This design was run with modified .lib files in place of the original ASAP7 PDK's. Gate delays, capacitances and power were changed (see the excerpt below), so these are not the results of the original ASAP7. The PDK's .lef, .gds and wire RC files are unchanged.

## config.mk

```make
export PLATFORM = asap7
export DESIGN_NAME = maxpool_ctrl
export DESIGN_NICKNAME = d
export VERILOG_FILES = /design/src/rtl/maxpool_pkg.sv /design/src/rtl/maxpool_popcnt.sv /design/src/rtl/maxpool_ctrl.sv
export SDC_FILE = /design/constraint.sdc
export NUM_CORES = 1
export LEC_CHECK = 0
export ABC_AREA = 1
export ABC_CLOCK_PERIOD_IN_PS = 535
export BUFFER_PORTS_ARGS = -buffer_cell BUFx2_ASAP7_75t_R
export CORE_MARGIN = 1
export CORE_UTILIZATION = 53
export CORNER = TC
export CTS_CLUSTER_SIZE = 20
export DETAILED_ROUTE_END_ITERATION = 7
export PLACE_DENSITY = 0.82
export SLEW_MARGIN = 30
export SYNTH_ARGS = -nofsm -noshare
export SYNTH_HDL_FRONTEND = slang
export SYNTH_SLANG_ARGS = --single-unit
export TC_NLDM_LIB_FILES = /design/modified/asap7sc7p5t_AO_RVT_TT_nldm_211120.lib /design/modified/asap7sc7p5t_INVBUF_RVT_TT_nldm_220122.lib /design/modified/asap7sc7p5t_OA_RVT_TT_nldm_211120.lib /design/modified/asap7sc7p5t_SIMPLE_RVT_TT_nldm_211120.lib /design/modified/asap7sc7p5t_SEQ_RVT_TT_nldm_220123.lib
```

## constraint.sdc

```tcl
# times in ps, capacitances in fF
create_clock -name iCLK -period 535 [get_ports iCLK]
set_clock_uncertainty 20 [all_clocks]
set_input_delay 107 -clock iCLK [delete_from_list [all_inputs] [get_ports iCLK]]
set_output_delay 107 -clock iCLK [all_outputs]
set_load 5 [all_outputs]
```

## src/rtl/maxpool_pkg.sv

```systemverilog
// Shared types and geometry helpers for the max-pool controller.
// Optional feature macro: MAXPOOL_CTRL_ONESCNT_EN (adds a per-row popcount output).
package maxpool_pkg;

  localparam int WL_DEF   = 112;
  localparam int HL_DEF   = 112;
  localparam int POOL_DEF = 2;

  typedef enum logic [2:0] {
    ST_IDLE,
    ST_CLEAR,
    ST_ACCUM,
    ST_READ,
    ST_OUT,
    ST_DONE
  } state_e;

  // Output columns per pooled row.
  function automatic int calc_ow(int wl, int pool);
    return wl / pool;
  endfunction

  // Index width for n entries, never narrower than one bit.
  function automatic int calc_aw(int n);
    return (n > 1) ? $clog2(n) : 1;
  endfunction

endpackage

```

## src/rtl/maxpool_popcnt.sv

```systemverilog
// Combinational population count of a W-bit vector.
module maxpool_popcnt #(
  parameter int W  = 4,
  parameter int CW = $clog2(W + 1)
)(
  input  logic [W-1:0]  vec_i,
  output logic [CW-1:0] cnt_o
);

  // Plain adder chain; W is the pooled-row width so it stays small.
  always_comb begin
    cnt_o = '0;
    for (int i = 0; i < W; i++) cnt_o = cnt_o + CW'(vec_i[i]);
  end

endmodule

```

## src/rtl/maxpool_ctrl.sv

```systemverilog
// Max-pool (binary OR) controller: streams pixels into an external pool
// unit, reads each pooled row back and hands it out with a valid/ready pair.
// Optional feature macro: MAXPOOL_CTRL_ONESCNT_EN adds oONES (row popcount).
module maxpool_ctrl
  import maxpool_pkg::*;
#(
  parameter  int WL   = WL_DEF,
  parameter  int HL   = HL_DEF,
  parameter  int POOL = POOL_DEF,
  localparam int OW   = calc_ow(WL, POOL),
  localparam int AW   = calc_aw(OW),
  localparam int ONW  = $clog2(OW + 1)
)(
  input  logic          iCLK,
  input  logic          iRSTn,
  input  logic          iSTART,
  input  logic          iABORT,
  input  logic          iVALID,
  input  logic          iDATA,
  output logic          oREADY,
  output logic          oCLR,
  output logic          oWriteEN,
  output logic          oReadEN,
  output logic          oPoolDATA,
  output logic [AW-1:0] oADDR,
  input  logic [OW-1:0] iPoolDATA,
  output logic [OW-1:0] oROW,
  output logic          oROW_VALID,
  input  logic          iROW_READY,
  output logic          oBUSY,
  output logic          oDONE
`ifdef MAXPOOL_CTRL_ONESCNT_EN
  ,
  output logic [ONW-1:0] oONES
`endif
);

  localparam int NR = HL / POOL;
  localparam int CW = calc_aw(WL);
  localparam int WW = calc_aw(POOL);
  localparam int RW = calc_aw(NR);

  // Frame geometry must tile exactly into pooling windows.
  generate
    if ((WL % POOL) != 0 || (HL % POOL) != 0) begin : g_bad_geom
      $error("maxpool_ctrl: WL and HL must be multiples of POOL");
    end
  endgenerate

  state_e        state_q;
  logic [CW-1:0] col_q;
  logic [WW-1:0] win_q;
  logic [RW-1:0] orow_q;
  logic [OW-1:0] row_q;

  logic accept;
  logic col_last, win_last, orow_last;

  assign accept    = (state_q == ST_ACCUM) && iVALID && !iABORT;
  assign col_last  = (col_q  == CW'(WL - 1));
  assign win_last  = (win_q  == WW'(POOL - 1));
  assign orow_last = (orow_q == RW'(NR - 1));

  // Output decodes of the registered state; abort gates the pixel path.
  assign oREADY     = (state_q == ST_ACCUM);
  assign oWriteEN   = accept;
  assign oPoolDATA  = iDATA;
  assign oADDR      = AW'(int'(col_q) / POOL);
  assign oCLR       = iABORT || (state_q == ST_CLEAR);
  assign oReadEN    = (state_q == ST_READ);
  assign oROW_VALID = (state_q == ST_OUT);
  assign oDONE      = (state_q == ST_DONE);
  assign oBUSY      = (state_q != ST_IDLE);
  assign oROW       = row_q;

`ifdef MAXPOOL_CTRL_ONESCNT_EN
  logic [ONW-1:0] ones_cnt;
  logic [ONW-1:0] ones_q;

  maxpool_popcnt #(.W(OW), .CW(ONW)) u_popcnt (
    .vec_i (iPoolDATA),
    .cnt_o (ones_cnt)
  );

  // Popcount is captured together with the row so both share oROW_VALID.
  always_ff @(posedge iCLK or negedge iRSTn) begin
    if (!iRSTn)                             ones_q <= '0;
    else if (!iABORT && state_q == ST_READ) ones_q <= ones_cnt;
  end

  assign oONES = ones_q;
`endif

  // Main sequencer: state, window counters and the captured pooled row.
  always_ff @(posedge iCLK or negedge iRSTn) begin
    if (!iRSTn) begin
      state_q <= ST_IDLE;
      col_q   <= '0;
      win_q   <= '0;
      orow_q  <= '0;
      row_q   <= '0;
    end else if (iABORT) begin
      state_q <= ST_IDLE;
      col_q   <= '0;
      win_q   <= '0;
      orow_q  <= '0;
    end else begin
      case (state_q)
        ST_IDLE:  if (iSTART) state_q <= ST_CLEAR;
        ST_CLEAR: state_q <= ST_ACCUM;
        ST_ACCUM: begin
          if (accept) begin
            if (col_last) begin
              col_q <= '0;
              if (win_last) begin
                win_q   <= '0;
                state_q <= ST_READ;
              end else begin
                win_q <= win_q + 1'b1;
              end
            end else begin
              col_q <= col_q + 1'b1;
            end
          end
        end
        ST_READ: begin
          row_q   <= iPoolDATA;
          state_q <= ST_OUT;
        end
        ST_OUT: begin
          if (iROW_READY) begin
            if (orow_last) begin
              orow_q  <= '0;
              state_q <= ST_DONE;
            end else begin
              orow_q  <= orow_q + 1'b1;
              state_q <= ST_CLEAR;
            end
          end
        end
        ST_DONE:  state_q <= ST_IDLE;
        default:  state_q <= ST_IDLE;
      endcase
    end
  end

endmodule

```

## asap7_excerpts/config.mk

```make
# Excerpt of asap7/config.mk
# A value set with ?= is a default, which the design's own settings replace.
export DONT_USE_CELLS          = *x1p*_ASAP7* *xp*_ASAP7*
export DONT_USE_CELLS          += SDF* ICG*
export IO_PLACER_H             ?= M4
export IO_PLACER_V             ?= M5
export PLACE_DENSITY ?= 0.60
export MIN_ROUTING_LAYER       ?= M2
export MIN_CLK_ROUTING_LAYER   ?= M4
export MAX_ROUTING_LAYER       ?= M7
```

## asap7_excerpts/tech.lef

```lef
# Excerpt of asap7/lef/asap7_tech_1x_201209.lef
LAYER M1
  TYPE ROUTING ;
  DIRECTION VERTICAL ;
  PITCH 0.036 ;
  WIDTH 0.018 ;
END M1
LAYER M2
  TYPE ROUTING ;
  DIRECTION HORIZONTAL ;
  WIDTH 0.018 ;
  PITCH 0.045 0.036 ;
END M2
LAYER M3
  TYPE ROUTING ;
  DIRECTION VERTICAL ;
  PITCH 0.036 ;
  WIDTH 0.018 ;
END M3
LAYER M4
  TYPE ROUTING ;
  DIRECTION HORIZONTAL ;
  PITCH 0.048 ;
  WIDTH 0.024 ;
END M4
LAYER M5
  TYPE ROUTING ;
  DIRECTION VERTICAL ;
  PITCH 0.048 ;
  WIDTH 0.024 ;
END M5
LAYER M6
  TYPE ROUTING ;
  DIRECTION HORIZONTAL ;
  PITCH 0.064 ;
  WIDTH 0.032 ;
END M6
LAYER M7
  TYPE ROUTING ;
  DIRECTION VERTICAL ;
  PITCH 0.064 ;
  WIDTH 0.032 ;
  TYPE ROUTING ;
  DIRECTION VERTICAL ;
END M7
# Excerpt of asap7/lef/asap7sc7p5t_28_R_1x_220121a.lef
SITE asap7sc7p5t
  CLASS CORE ;
  SIZE 0.054 BY 0.270 ;
END asap7sc7p5t
```

## asap7_excerpts/setRC.tcl

```tcl
# Excerpt of asap7/setRC.tcl
# Resistance in kohm and capacitance in fF, per um of wire. Final timing uses extracted values instead.
set_layer_rc -layer M2 -resistance 4.62311E-02 -capacitance 1.84542E-01
set_layer_rc -layer M3 -resistance 3.63251E-02 -capacitance 1.53955E-01
set_layer_rc -layer M4 -resistance 2.03083E-02 -capacitance 1.89434E-01
set_layer_rc -layer M5 -resistance 1.93005E-02 -capacitance 1.71593E-01
set_layer_rc -layer M6 -resistance 1.18619E-02 -capacitance 1.76146E-01
set_layer_rc -layer M7 -resistance 1.25311E-02 -capacitance 1.47030E-01
set_wire_rc -signal -resistance 3.23151E-02 -capacitance 1.73323E-01
set_wire_rc -clock -resistance 5.13971E-02 -capacitance 1.44549E-01
```

## asap7_excerpts/modified/cells.lib

```liberty
/* modified .lib: these are not the original PDK's values */
/* An excerpt, not the whole library; the values are the modified ones that the flow read. Cells:
   for some kinds of gate, the type with the most total area after synthesis of run 1. It also
   covers part of the worst setup path after layout of run 1. Delay tables are given for some arcs
   of that path, cut to the rows and columns near its slews and loads. Further tables are examples,
   with their first few index points only. All files have the units and conditions of the first.
   Other cells, attributes and tables are omitted. */
/* /design/modified/asap7sc7p5t_AO_RVT_TT_nldm_211120.lib (modified) */
library (asap7sc7p5t_AO_RVT_TT_nldm_211120) {
  delay_model : table_lookup;
  capacitive_load_unit (1,ff);
  leakage_power_unit : "1pW";
  time_unit : "1ps";
  voltage_unit : "1V";
  nom_voltage : 0.7;
  lu_table_template (delay_template_7x7_x1) {
    variable_1 : input_net_transition;
    variable_2 : total_output_net_capacitance;
  }
  cell (AOI21x1_ASAP7_75t_R) {
    area : 0.11664;
    leakage_power () {
      value : 90.1409;
    }
    pin (Y) {
      direction : output;
      function : "(!A1 * !B) + (!A2 * !B)";
      max_capacitance : 23.04;
      timing () {
        related_pin : "A1";
        timing_sense : negative_unate;
        timing_type : combinational;
        cell_rise (delay_template_7x7_x1) {
          index_1 ("5, 10");
          index_2 ("0.36, 0.72, 1.44");
          values ( \
            "14.3097, 16.9858, 22.1279", \
            "16.494, 19.1447, 24.3175" \
          );
        }
      }
    }
    pin (A1) {
      direction : input;
      capacitance : 1.16815;
    }
    pin (A2) {
      direction : input;
      capacitance : 1.01145;
    }
    pin (B) {
      direction : input;
      capacitance : 1.19109;
    }
  }
}
/* /design/modified/asap7sc7p5t_INVBUF_RVT_TT_nldm_220122.lib (modified) */
library (asap7sc7p5t_INVBUF_RVT_TT_nldm_211120) {
  lu_table_template (delay_template_7x7_x1) {
    variable_1 : input_net_transition;
    variable_2 : total_output_net_capacitance;
  }
  cell (BUFx12f_ASAP7_75t_R) {
    area : 0.26244;
    leakage_power () {
      value : 515.683;
    }
    pin (Y) {
      direction : output;
      function : "A";
      max_capacitance : 368.64;
    }
    pin (A) {
      direction : input;
      capacitance : 2.53031;
    }
  }
  cell (BUFx2_ASAP7_75t_R) {
    area : 0.0729;
    pin (Y) {
      direction : output;
      function : "A";
      max_capacitance : 92.16;
      timing () {
        related_pin : "A";
        timing_sense : positive_unate;
        timing_type : combinational;
        cell_rise (delay_template_7x7_x1) {
          index_1 ("10, 20, 40");
          index_2 ("2.88, 5.76");
          values ( \
            "32.2238, 41.1523", \
            "36.9967, 45.7259", \
            "45.008, 53.8282" \
          );
        }
      }
    }
    pin (A) {
      direction : input;
      capacitance : 0.577021;
    }
  }
  cell (INVx1_ASAP7_75t_R) {
    area : 0.04374;
    leakage_power () {
      value : 31.7185;
    }
    pin (Y) {
      direction : output;
      function : "!A";
      max_capacitance : 46.08;
      timing () {
        related_pin : "A";
        timing_sense : negative_unate;
        timing_type : combinational;
        cell_rise (delay_template_7x7_x1) {
          index_1 ("40, 80");
          index_2 ("2.88, 5.76, 11.52");
          values ( \
            "32.4715, 45.9562, 71.8899", \
            "44.5518, 62.4675, 89.6462" \
          );
        }
      }
    }
    pin (A) {
      direction : input;
      capacitance : 0.557935;
    }
  }
}
/* /design/modified/asap7sc7p5t_OA_RVT_TT_nldm_211120.lib (modified) */
library (asap7sc7p5t_OA_RVT_TT_nldm_211120) {
  lu_table_template (delay_template_7x7_x1) {
    variable_1 : input_net_transition;
    variable_2 : total_output_net_capacitance;
  }
  power_lut_template (power_template_7x7_x1) {
    variable_1 : input_transition_time;
    variable_2 : total_output_net_capacitance;
  }
  cell (OA21x2_ASAP7_75t_R) {
    area : 0.10206;
    leakage_power () {
      value : 81.7981;
    }
    pin (Y) {
      direction : output;
      function : "(A1 * B) + (A2 * B)";
      max_capacitance : 92.16;
      timing () {
        related_pin : "A1";
        timing_sense : positive_unate;
        timing_type : combinational;
        cell_rise (delay_template_7x7_x1) {
          index_1 ("5, 10");
          index_2 ("1.44, 2.88");
          values ( \
            "25.4522, 29.9024", \
            "27.2874, 31.7345" \
          );
        }
      }
      internal_power () {
        related_pin : "B";
        when : "(!A1 * A2)";
        rise_power (power_template_7x7_x1) {
          index_1 ("5, 10");
          index_2 ("1.44, 2.88");
          values ( \
            "0.188795, 0.197919", \
            "0.18477, 0.193619" \
          );
        }
      }
    }
    pin (A1) {
      direction : input;
      capacitance : 0.565778;
    }
    pin (A2) {
      direction : input;
      capacitance : 0.596589;
    }
    pin (B) {
      direction : input;
      capacitance : 0.584107;
    }
  }
}
/* /design/modified/asap7sc7p5t_SIMPLE_RVT_TT_nldm_211120.lib (modified) */
library (asap7sc7p5t_SIMPLE_RVT_TT_nldm_211120) {
  lu_table_template (delay_template_7x7_x1) {
    variable_1 : input_net_transition;
    variable_2 : total_output_net_capacitance;
  }
  power_lut_template (power_template_7x7_x1) {
    variable_1 : input_transition_time;
    variable_2 : total_output_net_capacitance;
  }
  cell (AND3x1_ASAP7_75t_R) {
    area : 0.08748;
    leakage_power () {
      value : 44.3344;
    }
    pin (Y) {
      direction : output;
      function : "(A * B * C)";
      max_capacitance : 46.08;
      timing () {
        related_pin : "A";
        timing_sense : positive_unate;
        timing_type : combinational;
        cell_rise (delay_template_7x7_x1) {
          index_1 ("40, 80");
          index_2 ("0.72, 1.44");
          values ( \
            "49.5008, 55.6309", \
            "60.0432, 66.1856" \
          );
        }
      }
    }
    pin (A) {
      direction : input;
      capacitance : 0.524882;
    }
    pin (B) {
      direction : input;
      capacitance : 0.492183;
    }
    pin (C) {
      direction : input;
      capacitance : 0.491538;
    }
  }
  cell (NAND2x1_ASAP7_75t_R) {
    area : 0.08748;
    leakage_power () {
      value : 44.7054;
    }
    pin (Y) {
      direction : output;
      function : "(!A) + (!B)";
      max_capacitance : 46.08;
      timing () {
        related_pin : "A";
        timing_sense : negative_unate;
        timing_type : combinational;
        cell_rise (delay_template_7x7_x1) {
          index_1 ("5, 10, 20");
          index_2 ("0.72, 1.44, 2.88");
          values ( \
            "15.1506, 19.4783, 27.9193", \
            "17.655, 22.1248, 30.5377", \
            "22.996, 27.3816, 35.8986" \
          );
        }
      }
      internal_power () {
        related_pin : "B";
        rise_power (power_template_7x7_x1) {
          index_1 ("5, 10, 20");
          index_2 ("0.72, 1.44, 2.88");
          values ( \
            "0.139604, 0.145158, 0.149656", \
            "0.134112, 0.138463, 0.143496", \
            "0.128679, 0.13199, 0.137004" \
          );
        }
      }
    }
    pin (A) {
      direction : input;
      capacitance : 0.831754;
    }
    pin (B) {
      direction : input;
      capacitance : 0.831878;
    }
  }
  cell (NOR2x1_ASAP7_75t_R) {
    area : 0.08748;
    leakage_power () {
      value : 63.1884;
    }
    pin (Y) {
      direction : output;
      function : "(!A * !B)";
      max_capacitance : 46.08;
      timing () {
        related_pin : "A";
        timing_sense : negative_unate;
        timing_type : combinational;
        cell_rise (delay_template_7x7_x1) {
          index_1 ("5, 10, 20");
          index_2 ("0.72, 1.44, 2.88");
          values ( \
            "15.7635, 20.5287, 29.9164", \
            "18.3173, 23.1201, 32.5566", \
            "22.372, 27.7164, 37.2034" \
          );
        }
      }
    }
    pin (A) {
      direction : input;
      capacitance : 0.86117;
    }
    pin (B) {
      direction : input;
      capacitance : 0.874775;
    }
  }
  cell (OR3x1_ASAP7_75t_R) {
    area : 0.08748;
    leakage_power () {
      value : 41.4903;
    }
    pin (Y) {
      direction : output;
      function : "(A) + (B) + (C)";
      max_capacitance : 46.08;
      timing () {
        related_pin : "A";
        timing_sense : positive_unate;
        timing_type : combinational;
        cell_rise (delay_template_7x7_x1) {
          index_1 ("5, 10, 20");
          index_2 ("0.72, 1.44, 2.88");
          values ( \
            "25.2789, 31.0935, 42.1433", \
            "28.4628, 34.2663, 45.3336", \
            "33.9253, 39.7429, 50.8223" \
          );
        }
      }
    }
    pin (A) {
      direction : input;
      capacitance : 0.579679;
    }
    pin (B) {
      direction : input;
      capacitance : 0.542001;
    }
    pin (C) {
      direction : input;
      capacitance : 0.542281;
    }
  }
  cell (TIEHIx1_ASAP7_75t_R) {
    area : 0.04374;
    leakage_power () {
      value : 0.464721;
    }
    pin (H) {
      direction : output;
      function : "1";
    }
  }
  cell (XOR2x2_ASAP7_75t_R) {
    area : 0.16038;
    leakage_power () {
      value : 88.5391;
    }
    pin (Y) {
      direction : output;
      function : "(A * !B) + (!A * B)";
      max_capacitance : 92.16;
      timing () {
        related_pin : "A";
        timing_sense : positive_unate;
        timing_type : combinational;
        when : "!B";
        cell_rise (delay_template_7x7_x1) {
          index_1 ("5, 10");
          index_2 ("1.44, 2.88");
          values ( \
            "32.4762, 37.9841", \
            "34.1769, 39.681" \
          );
        }
      }
    }
    pin (A) {
      direction : input;
      capacitance : 0.84717;
    }
    pin (B) {
      direction : input;
      capacitance : 0.894269;
    }
  }
}
/* /design/modified/asap7sc7p5t_SEQ_RVT_TT_nldm_220123.lib (modified) */
library (asap7sc7p5t_SEQ_RVT_TT_nldm_220123) {
  lu_table_template (delay_template_7x7) {
    variable_1 : input_net_transition;
    variable_2 : total_output_net_capacitance;
  }
  power_lut_template (passive_power_template_7x1) {
    variable_1 : input_transition_time;
  }
  cell (DFFASRHQNx1_ASAP7_75t_R) {
    area : 0.37908;
    leakage_power () {
      value : 184.675;
    }
    pin (QN) {
      direction : output;
      function : "IQN";
      max_capacitance : 46.08;
      timing () {
        related_pin : "CLK";
        timing_sense : non_unate;
        timing_type : rising_edge;
        cell_fall (delay_template_7x7) {
          index_1 ("40, 80, 160");
          index_2 ("2.88, 5.76");
          values ( \
            "122.419, 143.513", \
            "135.326, 156.425", \
            "152.925, 174.025" \
          );
        }
      }
    }
    pin (CLK) {
      direction : input;
      capacitance : 0.462899;
      internal_power () {
        when : "(!D * !RESETN * !SETN * !QN)";
        rise_power (passive_power_template_7x1) {
          index_1 ("5, 10");
          values ( \
            "0.341778, 0.338058" \
          );
        }
      }
    }
    pin (D) {
      direction : input;
      capacitance : 0.561679;
    }
    pin (RESETN) {
      direction : input;
      capacitance : 0.73979;
    }
    pin (SETN) {
      direction : input;
      capacitance : 1.07945;
    }
    ff (IQN,IQNN) {
      clear : "!SETN";
      clocked_on : "CLK";
      next_state : "!D";
      preset : "!RESETN";
    }
  }
}
```

(results with the modified .lib)
Yosys cells after proc, flatten, opt, wreduce, memory -nomap -nowiden
Cells that the tools add are included.
W data, S select, Z words.

word-level totals
  bits of input ports = 63
  register bits after elaboration = 73
  word-level logic and storage cells = 58
  output and inout port bits = 70

cells by class
  equal/unequal tests = 12
  reduce and logical (&&, ||, !) cells = 16
  add/sub/neg operators = 3
  mux-type cells = 21
  bitwise operators = 1

operator list
  cell                   count
  $mux W7                4
  $mux W6                4
  $mux W3                7
  $pmux W3 S5            1
  $ne A3 B2 Y1 const B   4
  $reduce_bool A2 Y1     5
  $add A7 B1 Y7 const B  1
  $eq A7 B7 Y1 const B   1
  $add A6 B1 Y6 const B  1
  $eq A3 B2 Y1 const B   2
  $eq A3 B3 Y1 const B   2
  $eq A6 B6 Y1 const B   1
  $reduce_and A2 Y1      3
  $mux W1                5
  $reduce_and A5 Y1      1
  $eq A3 B1 Y1 const B   1
  $logic_not A3 Y1       1
  $ne A3 B3 Y1 const B   1
  $reduce_and A3 Y1      1
  $reduce_bool A3 Y1     1
  $logic_and A1 B1 Y1    2
  $add A1 B1 Y1 const B  1
  $logic_not A1 Y1       1
  $logic_or A1 B1 Y1     1
  $not A1 Y1             1

Logic depth before layout (Yosys ltp)
Gate-level depths: netlist of run 1.

  depth after elaboration = 6
  mapped depth = 9
  gate-level depth less buffers = 8

Worst setup path after synthesis of run 1
OpenSTA, ideal clock, no wires.

  path kind = register -> register
  start point = reg state_q[0]
  end point = reg row_q[0] (netlist: oROW[0])
  setup time = 31.1 ps
  setup slack = 114.1 ps
  buffers on the path = 3
  required time = 483.9 ps
  clock period less this slack = 420.9 ps
  stages on the path, launching flop included = 9
  data arrival time = 369.8 ps
  cell sequence = DFFASRHQNx1 > INVx1 > AND3x1 > BUFx6f > NAND2x2 > BUFx12f > BUFx12f > NAND2x1 > OA21x2

on the way
  word-level cells in the longest chain between the ends = 2

ends and longest elaborated chain
  what                                line                 text
  from (decl)                         maxpool_ctrl.sv:50   state_e state_q;
  from (signal assigned)              maxpool_ctrl.sv:97   state_q <= ST_IDLE;
  from (signal assigned)              maxpool_ctrl.sv:103  state_q <= ST_IDLE;
  from (signal assigned)              maxpool_ctrl.sv:109  ST_IDLE: if (iSTART) state_q <= ST_CLEAR;
  $eq A3 B2 Y1                        n/a
  via oReadEN                         maxpool_ctrl.sv:23   output logic oReadEN,
  $reduce_and A2 Y1 (no source line)  n/a
  to (signal assigned)                maxpool_ctrl.sv:127  row_q <= iPoolDATA;
  to (decl)                           maxpool_ctrl.sv:54   logic [OW-1:0] row_q;

The timed path passes the listed nets, and every way through them passes these cells.
A chain may end at the register's enable or synchronous reset.

Worst setup path in the final report of run 1
  start point = reg state_q[2]
  end point = out oDONE

on the way
  word-level cells in the longest chain between the ends = 1

ends and longest elaborated chain
  what          line                text
  $eq A3 B3 Y1  maxpool_ctrl.sv:72  assign oDONE = (state_q == ST_DONE);
  to (decl)     maxpool_ctrl.sv:31  output logic oDONE

Every way passes these cells.

The excerpt's cells in the synthesized netlist of run 1
cells by type
  cell type                      count  area of all instances (µm²)
  DFFASRHQNx1                    73     27.673
  NAND2x1                        81     7.086
  OA21x2                         57     5.817
  INVx1                          94     4.112
  NOR2x1                         13     1.137
  BUFx12f                        3      0.787
  BUFx2                          9      0.656
  XOR2x2                         3      0.481
  AOI21x1                        3      0.350
  AND3x1                         2      0.175
  OR3x1                          1      0.087
  TIEHIx1                        1      0.044
  types not in the excerpt (14)  59     7.450
  total                          399    55.856

Cell delays on the worst setup path of the routed design of run 1
Extracted parasitics: loads include the wires, and delays are computed at the effective capacitance, not at the whole load.

start of the path
  path kind = register -> output
  clock arrival at the launching flip-flop = 99.7 ps

arcs
  cell type    pins     edge in and out  wire delay to the input (ps)  slew at the input (ps)  fanout  load capacitance (fF)  arc delay (ps)  arrival at the output (ps)
  DFFASRHQNx1  CLK->QN  rise->fall       0.0                           53.6                    4       4.04                   135.1           234.8
  INVx1        A->Y     fall->rise       0.3                           74.3                    4       6.05                   61.1            296.3
  AND3x1       A->Y     rise->rise       0.3                           77.9                    1       0.83                   60.4            357.0
  BUFx2        A->Y     rise->rise       0.1                           23.9                    1       5.30                   45.6            402.8

end of the path
  data arrival time = 403.3 ps
  required time = 408.0 ps
  setup slack = 4.7 ps

(results with the modified .lib)
==> results of run 1 <==
[layout by cell type, fill, tap and decap left out, drive strengths merged, types with 2 or more instances in the layout]
cell	n
OAI22	2
NOR3	3
DFFASRHQN	73
INV	103
TIEHI	73
XOR2	3
AO21	3
AOI21	3
OA21	57
NAND3	8
NAND2	86
OAI21	23
NOR2	14
AND3	2
BUF	208
[per-stage QoR]
step                      std cells  instance area (µm²)  setup TNS [ps]  hold slack (ps)
after floorplan                 471                59.01               0            53.77
after global placement          658                68.77               0            68.07
after detailed placement        658                68.77               0            68.16
after CTS                       734                74.64               0            12.37
after global routing            737                75.03          -30.13            5.658
final                           737                75.03               0            3.996
[kinds of logic (layout without fill, tap and decap cells)]
logic type / count (synthesis) / count (layout) / synth area share, %
flip-flops: 73 / 73 / 49.54
buffers and inverters: 119 / 311 / 12.09
other: 1 / 73 / 0.07831
AO/OA/AOI/OAI: 89 / 89 / 17.05
XOR/XNOR: 3 / 3 / 0.8614
AND/OR/NAND/NOR: 114 / 114 / 20.39
[routing by layer]
| metal | routed length [µm] | up-vias | global-route usage [%] |
|---|---|---|---|
| M7 | 0 | - | 0 |
| M6 | 0 | 0 | 0 |
| M5 | 73 | 0 | 4.096 |
| M4 | 122 | 96 | 2.898 |
| M3 | 590 | 274 | 20.44 |
| M2 | 373 | 2221 | 19.88 |
| M1 | - | 1629 | - |
[state kept, by name (all words and copies together) (netlist names)]
| register | count |
|---|---|
| col_q | 7 |
| oROW | 56 |
| orow_q | 6 |
| state_q | 3 |
| win_last | 1 |
[report_power, final]
| part | switching, W | internal, W |
|---|---|---|
| Sequential | 0.0000392 | 0.000302 |
| Combinational | 0.000198 | 0.000129 |
| Clock | 0.0000600 | 0.0000209 |
[worst paths after layout]
kind / start / endpoint / slack [ps] / cells past startpoint
worst max-delay path: state_q[2] / oDONE / 5 / 3
worst min-delay path: iRSTn / oROW[50] / 4 / 2
worst max register to register: state_q[2] / oROW[14] / 62 / 6
worst min register to register: orow_q[5] / orow_q[5] / 68 / 1
max in group asynchronous: iRSTn / oROW[38] / 317 / 3
min in group iCLK: iPoolDATA[48] / oROW[48] / 19 / 3
[cell type report]
cell class	count	area, µm²
Sequential cell	73	27.67
Clock buffer	10	0.8311
Clock inverter	6	0.5395
Tap cell	74	2.158
Fill cell	494	26.93
Inverter	97	4.345
Tie cell	73	3.193
Multi-Input combinational cell	206	21.51
Timing Repair Buffer	198	14.78
[repair_timing]
item	4_1_cts	5_1_grt
setup endpoints to repair	5	7
setup buffers	3	3
hold endpoints to repair	99	0
pin swaps	1	3
hold buffers	57	0
gates resized for setup	2	6
==> metrics, run 1 <==
maximum vdd ir drop 0.005375 V; Initial Util 54.78%; via count of the first global-routing pass about 4,100; overall overflow remaining after global route 0; library cells used by synthesis 26; CP delay by family, top flip-flops; flop and latch count out of synthesis 73; Hold WC Path Type input pin to async pin; layout overhead on the synthesized area 34.33%; drt initial violations 101; DR DRC count 0; Max Slew Vio Count 0; count of final hold-check violations 0; vias after detailed routing 4,220; dominant synthesized flop cell DFFASRHQNx1_ASAP7_75t_R; Max clock buf depth 2; Post-layout nets 721; cell at the root of the clock tree BUFx2_ASAP7_75t_R; Post-Route WL 1159 µm; area share of the largest cell type after synthesis 49.54%; die span in x 12.27 µm; Avg WL per Cell 1.573 µm; count of pins on the block boundary 133; worst-case setup slack after placement 79.76 ps; Avg Synthesized Cell Area between 0.1 and 0.15 µm²; IO Port Bufs 130; worst path bufs/invs 2; sort of element at the end of the critical path output port; run status completed; top-count cell post-synth INVx1_ASAP7_75t_R; Inserted Diodes 0; global-route usage over all layers 9.650%; CTS Buf Count 9; Die ar. 150.4 µm²; setup repair after global routing missed its margin yes; final setup violation count 0; Power Dens Cells 9978 nW/µm²; number of cell rows 37; mean number of vias per cell approximately 5.7; cell area after technology mapping 55.86 µm²; worst-path cell with the longest stage delay DFFASRHQNx1_ASAP7_75t_R; Async S/R FF share, synth 100.0%; maximum clock frequency around 1.9 GHz; post-CTS clock slew at the launch and capture registers of the worst setup and hold paths 60 ps; H-tree Lvls 3; number of iterations in the first detailed-routing pass 4; cells taking the most area after synthesis DFFASRHQNx1_ASAP7_75t_R 50%, NAND2x1_ASAP7_75t_R 13%, OA21x2_ASAP7_75t_R 10%; cell-by-cell listing of the critical path INVx1 > AND3x1 > BUFx2; clock sink count 73; peak fanout along the critical path 4; min Tclk post-route about 530 ps; worst endpoint required time 408 ps; share of post-route cells with drive strength above 1 43.74%; worst slew slack as a fraction of its limit 32.67%; count of synthesis-stage warnings from yosys 1; final cycle utilization of the critical path approximately 99%; max-capacitance violation count 0; startpoint class of the critical path flip-flop; TritonCTS clock tree built; Post-synth top cells 94 x INVx1_ASAP7_75t_R, 81 x NAND2x1_ASAP7_75t_R, 73 x DFFASRHQNx1_ASAP7_75t_R, 57 x OA21x2_ASAP7_75t_R, 23 x OAI21x1_ASAP7_75t_R; clock latency at the later pin of the worst-skew pair 100 ps; post-route worst setup slack about 4.7 ps; Setup Crit Path Kind flip-flop to output port; Die Y 12.27 µm; sequential element share of the synthesized area 49.54%; post-synthesis cell type with the largest combined area DFFASRHQNx1_ASAP7_75t_R; total power 0.0007486 W; Core Util, Final about three quarters; global placement routability congestion about 0.53; arrival time at the worst endpoint 403 ps; number of nets still failing antenna checks after routing 0; leakage power total approximately 32 nW; placeable core region 102.0 µm²; cells after synthesis 399; slew at the pin closest to its max-slew limit 215.5 ps; largest net degree at the start of global routing 45; global-route wire length before repair 1891 µm; estimated wirelength of the detail-placed design 848.2 µm; delay of the slowest cell on the worst path between 100 and 150 ps
Note: power is estimated with default switching activity, not from simulation.
==> inputs of run 2 (changes only) <==
- PLACE_DENSITY: 0.82 -> 0.91
(results with the modified .lib)
==> run 2 against run 1 <==
Via count shrank 0.59%. Hold slack improved by 2.2 ps. Utilization increased by 0.23 points. Critical path depth up 2. First-iteration DRC count increased by 24%.
==> metrics, run 2 (synthesis gave the netlist of run 1 again) <==
Max clock buf depth 2; max FFs per register 56; setup repair after global routing missed its margin yes; mean number of vias per cell 5.715; peak fanout along the critical path 5; final cycle utilization of the critical path 97.80%; overall overflow remaining after global route 0; Post-Route WL 1144 µm; estimated wirelength of the detail-placed design 838.2 µm; run status completed; clock latency at the later pin of the worst-skew pair about 100 ps; Hold WC Path Type input pin to async pin; maximum vdd ir drop 0.005157 V; number of iterations in the first detailed-routing pass 4; global placement routability congestion 0.5530; number of placed cells counting well taps 657; highest-count cells in the layout ignoring fill and taps 192 x BUFx2_ASAP7_75t_R, 92 x INVx1_ASAP7_75t_R, 80 x NAND2x1_ASAP7_75t_R, 73 x DFFASRHQNx1_ASAP7_75t_R, 73 x TIEHIx1_ASAP7_75t_R; commonest non-fill, non-tap cell in the layout BUFx2_ASAP7_75t_R; max-capacitance violation count 0; TritonCTS clock tree built; clock sink count 73; via count of the first global-routing pass 4,070; H-tree Lvls 3; maximum clock frequency approximately 1.9 GHz; leakage power total 32.13 nW; IO Port Bufs 130; final setup violation count 0; Inserted Diodes 0; largest net degree at the start of global routing 83; die span in x 12.27 µm; number of nets still failing antenna checks after routing 0; Die ar. 150.4 µm²; drt initial violations 125; number of cells on the worst reg-to-reg path 6; global-route wire length before repair between 1500 and 2000 µm; post-route worst setup slack around 12 ps; worst-case setup slack after placement 71.36 ps; worst slew slack as a fraction of its limit 47.32%; number of filler cells placed in the layout 469; global-route usage over all layers under 10%; slew at the pin closest to its max-slew limit 168.6 ps; worst endpoint required time 408 ps; Avg WL per Cell around 1.6 µm; CTS Buf Count 9; vias after detailed routing 4,195; Post-layout nets 718; register-to-register setup slack 65 ps; Die Y 12.27 µm; count of final hold-check violations 0; Max Slew Vio Count 0; min Tclk post-route between 500 and 600 ps; layout overhead on the synthesized area 34.74%; sort of element at the end of the critical path output port; count of pins on the block boundary 133; Power Dens Cells 10,020 nW/µm²; endpoint of the worst register-to-register path oROW[9]; post-CTS clock slew at the launch and capture registers of the worst setup and hold paths roughly 53 ps; setup tns final 0 ps; placeable core region between 100 and 150 µm²; share of post-route cells with drive strength above 1 43.33%; number of standard cells in the final layout excluding fillers 734; Initial Util 54.78%; number of cell rows 37; source of the worst register-to-register timing path state_q[2]; startpoint class of the critical path flip-flop; DR DRC count 0; arrival time at the worst endpoint 396 ps; cell at the root of the clock tree BUFx2_ASAP7_75t_R; Setup Crit Path Kind flip-flop to output port
run 2: repair_timing:
item                                   in CTS  in global routing
endpoints found under the hold margin      91                  0
hold buffers                               57                  0
setup endpoints to repair                   5                  6
setup buffers                               2                  2
gates resized for setup                     4                  4
pin swaps                                   1                  4
run 2: through the flow:
| step | hold slack (ps) | util, % | area (µm²) | total power (W) |
|---|---|---|---|---|
| floorplan | 53.77 | - | 59.01 | 0.0005884 |
| global placement | 67.69 | 67.65 | 68.98 | 0.0006606 |
| detailed placement | 68.53 | 67.65 | 68.98 | 0.0006664 |
| CTS | 7.892 | 73.55 | 74.98 | 0.0007545 |
| global route | 0.8298 | 73.82 | 75.26 | 0.0007781 |
| finish | 6.213 | 73.82 | 75.26 | 0.0007543 |
run 2: worst max path at each step:
stage / from / end / slack (ps) / cells past startpoint
3_3_place_gp: iABORT / oROW[54] / 79 / 7
5_1_grt: state_q[0] / oROW_VALID / -6 / 5
4_1_cts: state_q[0] / oWriteEN / -0.9 / 3
6_report: state_q[0] / oROW_VALID / 12 / 5
2_1_floorplan: state_q[0] / oROW[0] / 114 / 8
3_5_place_dp: iABORT / oROW[8] / 71 / 7
run 2: power breakdown:
part | total [W] | internal [W] | switching [W]
registers | 0.000341 | 0.000302 | 0.0000397
logic | 0.000326 | 0.000129 | 0.000197
clock network | 0.0000870 | 0.0000301 | 0.0000569
run 2: critical path: stages (launching register included):
cell                     delay [ps]
DFFASRHQNx1_ASAP7_75t_R         141
NAND2x1_ASAP7_75t_R              58
INVx2_ASAP7_75t_R                25
NAND2x2_ASAP7_75t_R              26
INVx2_ASAP7_75t_R                15
BUFx6f_ASAP7_75t_R               32
run 2: cell type report:
| type | count | area [µm²] | share of cell area (%) |
|---|---|---|---|
| clock buffers | 12 | 1.268 | 1.685 |
| clock inverters | 4 | 0.3062 | 0.4068 |
| inverters | 97 | 4.359 | 5.792 |
| multi-input cells | 206 | 21.45 | 28.50 |
| flip-flops and latches | 73 | 27.67 | 36.77 |
| well taps | 74 | 2.158 | 2.867 |
| tie cells | 73 | 3.193 | 4.243 |
| repair buffers | 195 | 14.86 | 19.74 |
run 2: layer usage:
layer  vias to the layer above  wire length (µm)  global-route usage [%]
M1                        1623                 -                       -
M6                           0                 0                       0
M5                           0                59                   3.848
M3                         275               558                   18.91
M4                          79               147                   2.446
M7                           -                 0                       0
M2                        2218               378                   21.01
==> inputs of run 3 (changes only) <==
- RECOVER_POWER: not set -> 100
(results with the modified .lib)
==> run 3 against run 2 <==
Sequential power is essentially flat. Cell area shrank 0.12%. Critical path depth is the same. Via count is essentially flat. Wire length is essentially flat. Global-route usage is the same. Combinational power is essentially flat. Hold slack gained 15 ps. First-iteration DRC count is the same. Worst setup slack is essentially flat. Register-to-register slack is essentially flat. Largest power group unchanged.
==> metrics, run 3 (synthesis gave the netlist of run 1 again) <==
leakage power total approximately 32 nW; mean number of vias per cell 5.718; number of nets still failing antenna checks after routing 0; DR DRC count 0; arrival time at the worst endpoint 396 ps; number of standard cells in the final layout excluding fillers 734; Post-Route WL 1145 µm; final cycle utilization of the critical path 97.80%; estimated wirelength of the detail-placed design 838.2 µm; Clk pwr share a little under an eighth; Power Dens Cells 10,030 nW/µm²; net switching share of the total power 38.95%; Die ar. 150.4 µm²; number of placed cells counting well taps around 660; startpoint class of the critical path flip-flop; Core Util, Final 73.73%; share of post-route cells with drive strength above 1 between 40% and 50%; Max clock buf depth 2; die span in x 12.27 µm; maximum clock frequency 1.911 GHz; run status completed; number of filler cells placed in the layout 471; Inserted Diodes 0; max-capacitance violation count 0; clock latency at the later pin of the worst-skew pair 100 ps; count of final hold-check violations 0; number of iterations in the first detailed-routing pass 4; Post-layout nets approximately 720; vias after detailed routing 4,197; overall overflow remaining after global route 0; power dissipated by switching net loads around 0.0003 W; number of cell rows 37; H-tree Lvls 3; IO Port Bufs 130; global-route wire length before repair 1859 µm; Max Slew Vio Count 0; combinational power share 43.2%; layout overhead on the synthesized area 34.59%; worst endpoint required time ~410 ps; cell at the root of the clock tree BUFx2_ASAP7_75t_R; global-route usage over all layers 9.381%; largest net degree at the start of global routing between 80 and 90; slew at the pin closest to its max-slew limit 240.1 ps; sort of element at the end of the critical path output port; highest-count cells in the layout ignoring fill and taps 194 x BUFx2_ASAP7_75t_R, 92 x INVx1_ASAP7_75t_R, 80 x NAND2x1_ASAP7_75t_R, 73 x DFFASRHQNx1_ASAP7_75t_R, 73 x TIEHIx1_ASAP7_75t_R; commonest non-fill, non-tap cell in the layout BUFx2_ASAP7_75t_R; clock sink count 73; Avg WL per Cell 1.560 µm; min Tclk post-route 523.2 ps; peak fanout along the critical path 5; worst slew slack as a fraction of its limit 24.95%; final setup violation count 0; Setup Crit Path Kind flip-flop to output port; via count of the first global-routing pass 4,070; count of pins on the block boundary 133; sequential group share of total power 45.3%; maximum vdd ir drop just over 0.005 V; Initial Util a little over half; TritonCTS clock tree built; setup repair after global routing missed its margin yes; Die Y 12.27 µm; CTS Buf Count 9; setup tns final 0 ps; drt initial violations 125; worst hold-check slack 21.43 ps; global placement routability congestion 0.5530; post-CTS clock slew at the launch and capture registers of the worst setup and hold paths 56 ps; cell internal pwr 0.0004605 W; Hold WC Path Type input pin to flip-flop; placeable core region ~100 µm²; max FFs per register 56
-- run 3: final timing paths --
path | cells past startpoint | startpoint | slack, ps | endpoint
worst max-delay path | 5 | state_q[0] | 12 | oROW_VALID
worst min-delay path | 3 | iPoolDATA[55] | 21 | oROW[55]
worst max register to register | 6 | state_q[2] | 65 | oROW[9]
worst min register to register | 1 | orow_q[5] | 66 | orow_q[5]
max in group asynchronous | 3 | iRSTn | 230 | oROW[25]
min in group asynchronous | 2 | iRSTn | 25 | oROW[27]
-- run 3: critical path, cell delays in order, from the launching register on --
cell and delay (ps):
DFFASRHQNx1_ASAP7_75t_R 141, NAND2x1_ASAP7_75t_R 58, INVx2_ASAP7_75t_R 25, NAND2x2_ASAP7_75t_R 26, INVx2_ASAP7_75t_R 15, BUFx6f_ASAP7_75t_R 32
-- run 3: final cells by class --
cell class	instances	area (µm²)	share of cell area, %
inverters	97	4.359	5.799
tie cells	73	3.193	4.247
well taps	74	2.158	2.870
multi-input cells	206	21.45	28.53
repair buffers	195	14.77	19.65
flip-flops and latches	73	27.67	36.81
clock inverters	4	0.3062	0.4073
clock buffers	12	1.268	1.687
-- run 3: repair_timing --
item / 4_1_cts / 5_1_grt
setup buffers: 2 / 2
setup endpoints to repair: 5 / 6
pin swaps: 1 / 4
resized for setup: 4 / 4
gates cloned: 0 / 0
hold buffers: 57 / 0
endpoints found under the hold margin: 91 / 0
-- run 3: power groups by stage --
stage                     Sequential (W)  Combinational (W)   Clock, W
after floorplan                 0.000343           0.000245          0
after global routing            0.000345           0.000339  0.0000933
after detailed placement        0.000349           0.000318          0
final                           0.000341           0.000326  0.0000870
after CTS                       0.000341           0.000325  0.0000886
after global placement          0.000347           0.000313          0
-- run 3: routing by layer --
layer | GRT usage (%) | vias up | wire [µm] | share of wire (%)
M5 | 3.848 | 0 | 59 | 5.2
M4 | 2.446 | 79 | 147 | 13
M2 | 21.01 | 2220 | 378 | 33
M7 | 0 | - | 0 | 0
M3 | 18.91 | 275 | 559 | 49
M6 | 0 | 0 | 0 | 0
M1 | - | 1623 | - | -
-- run 3: per-stage QoR --
step	power, W	setup slack [ps]	cell area [µm²]
after floorplan	0.0005884	114.1	59.01
after global placement	0.0006606	79.05	68.98
after detailed placement	0.0006664	71.36	68.98
after CTS	0.0007545	-0.9304	74.98
after global routing	0.0007782	-5.949	75.17
final	0.0007543	11.79	75.17
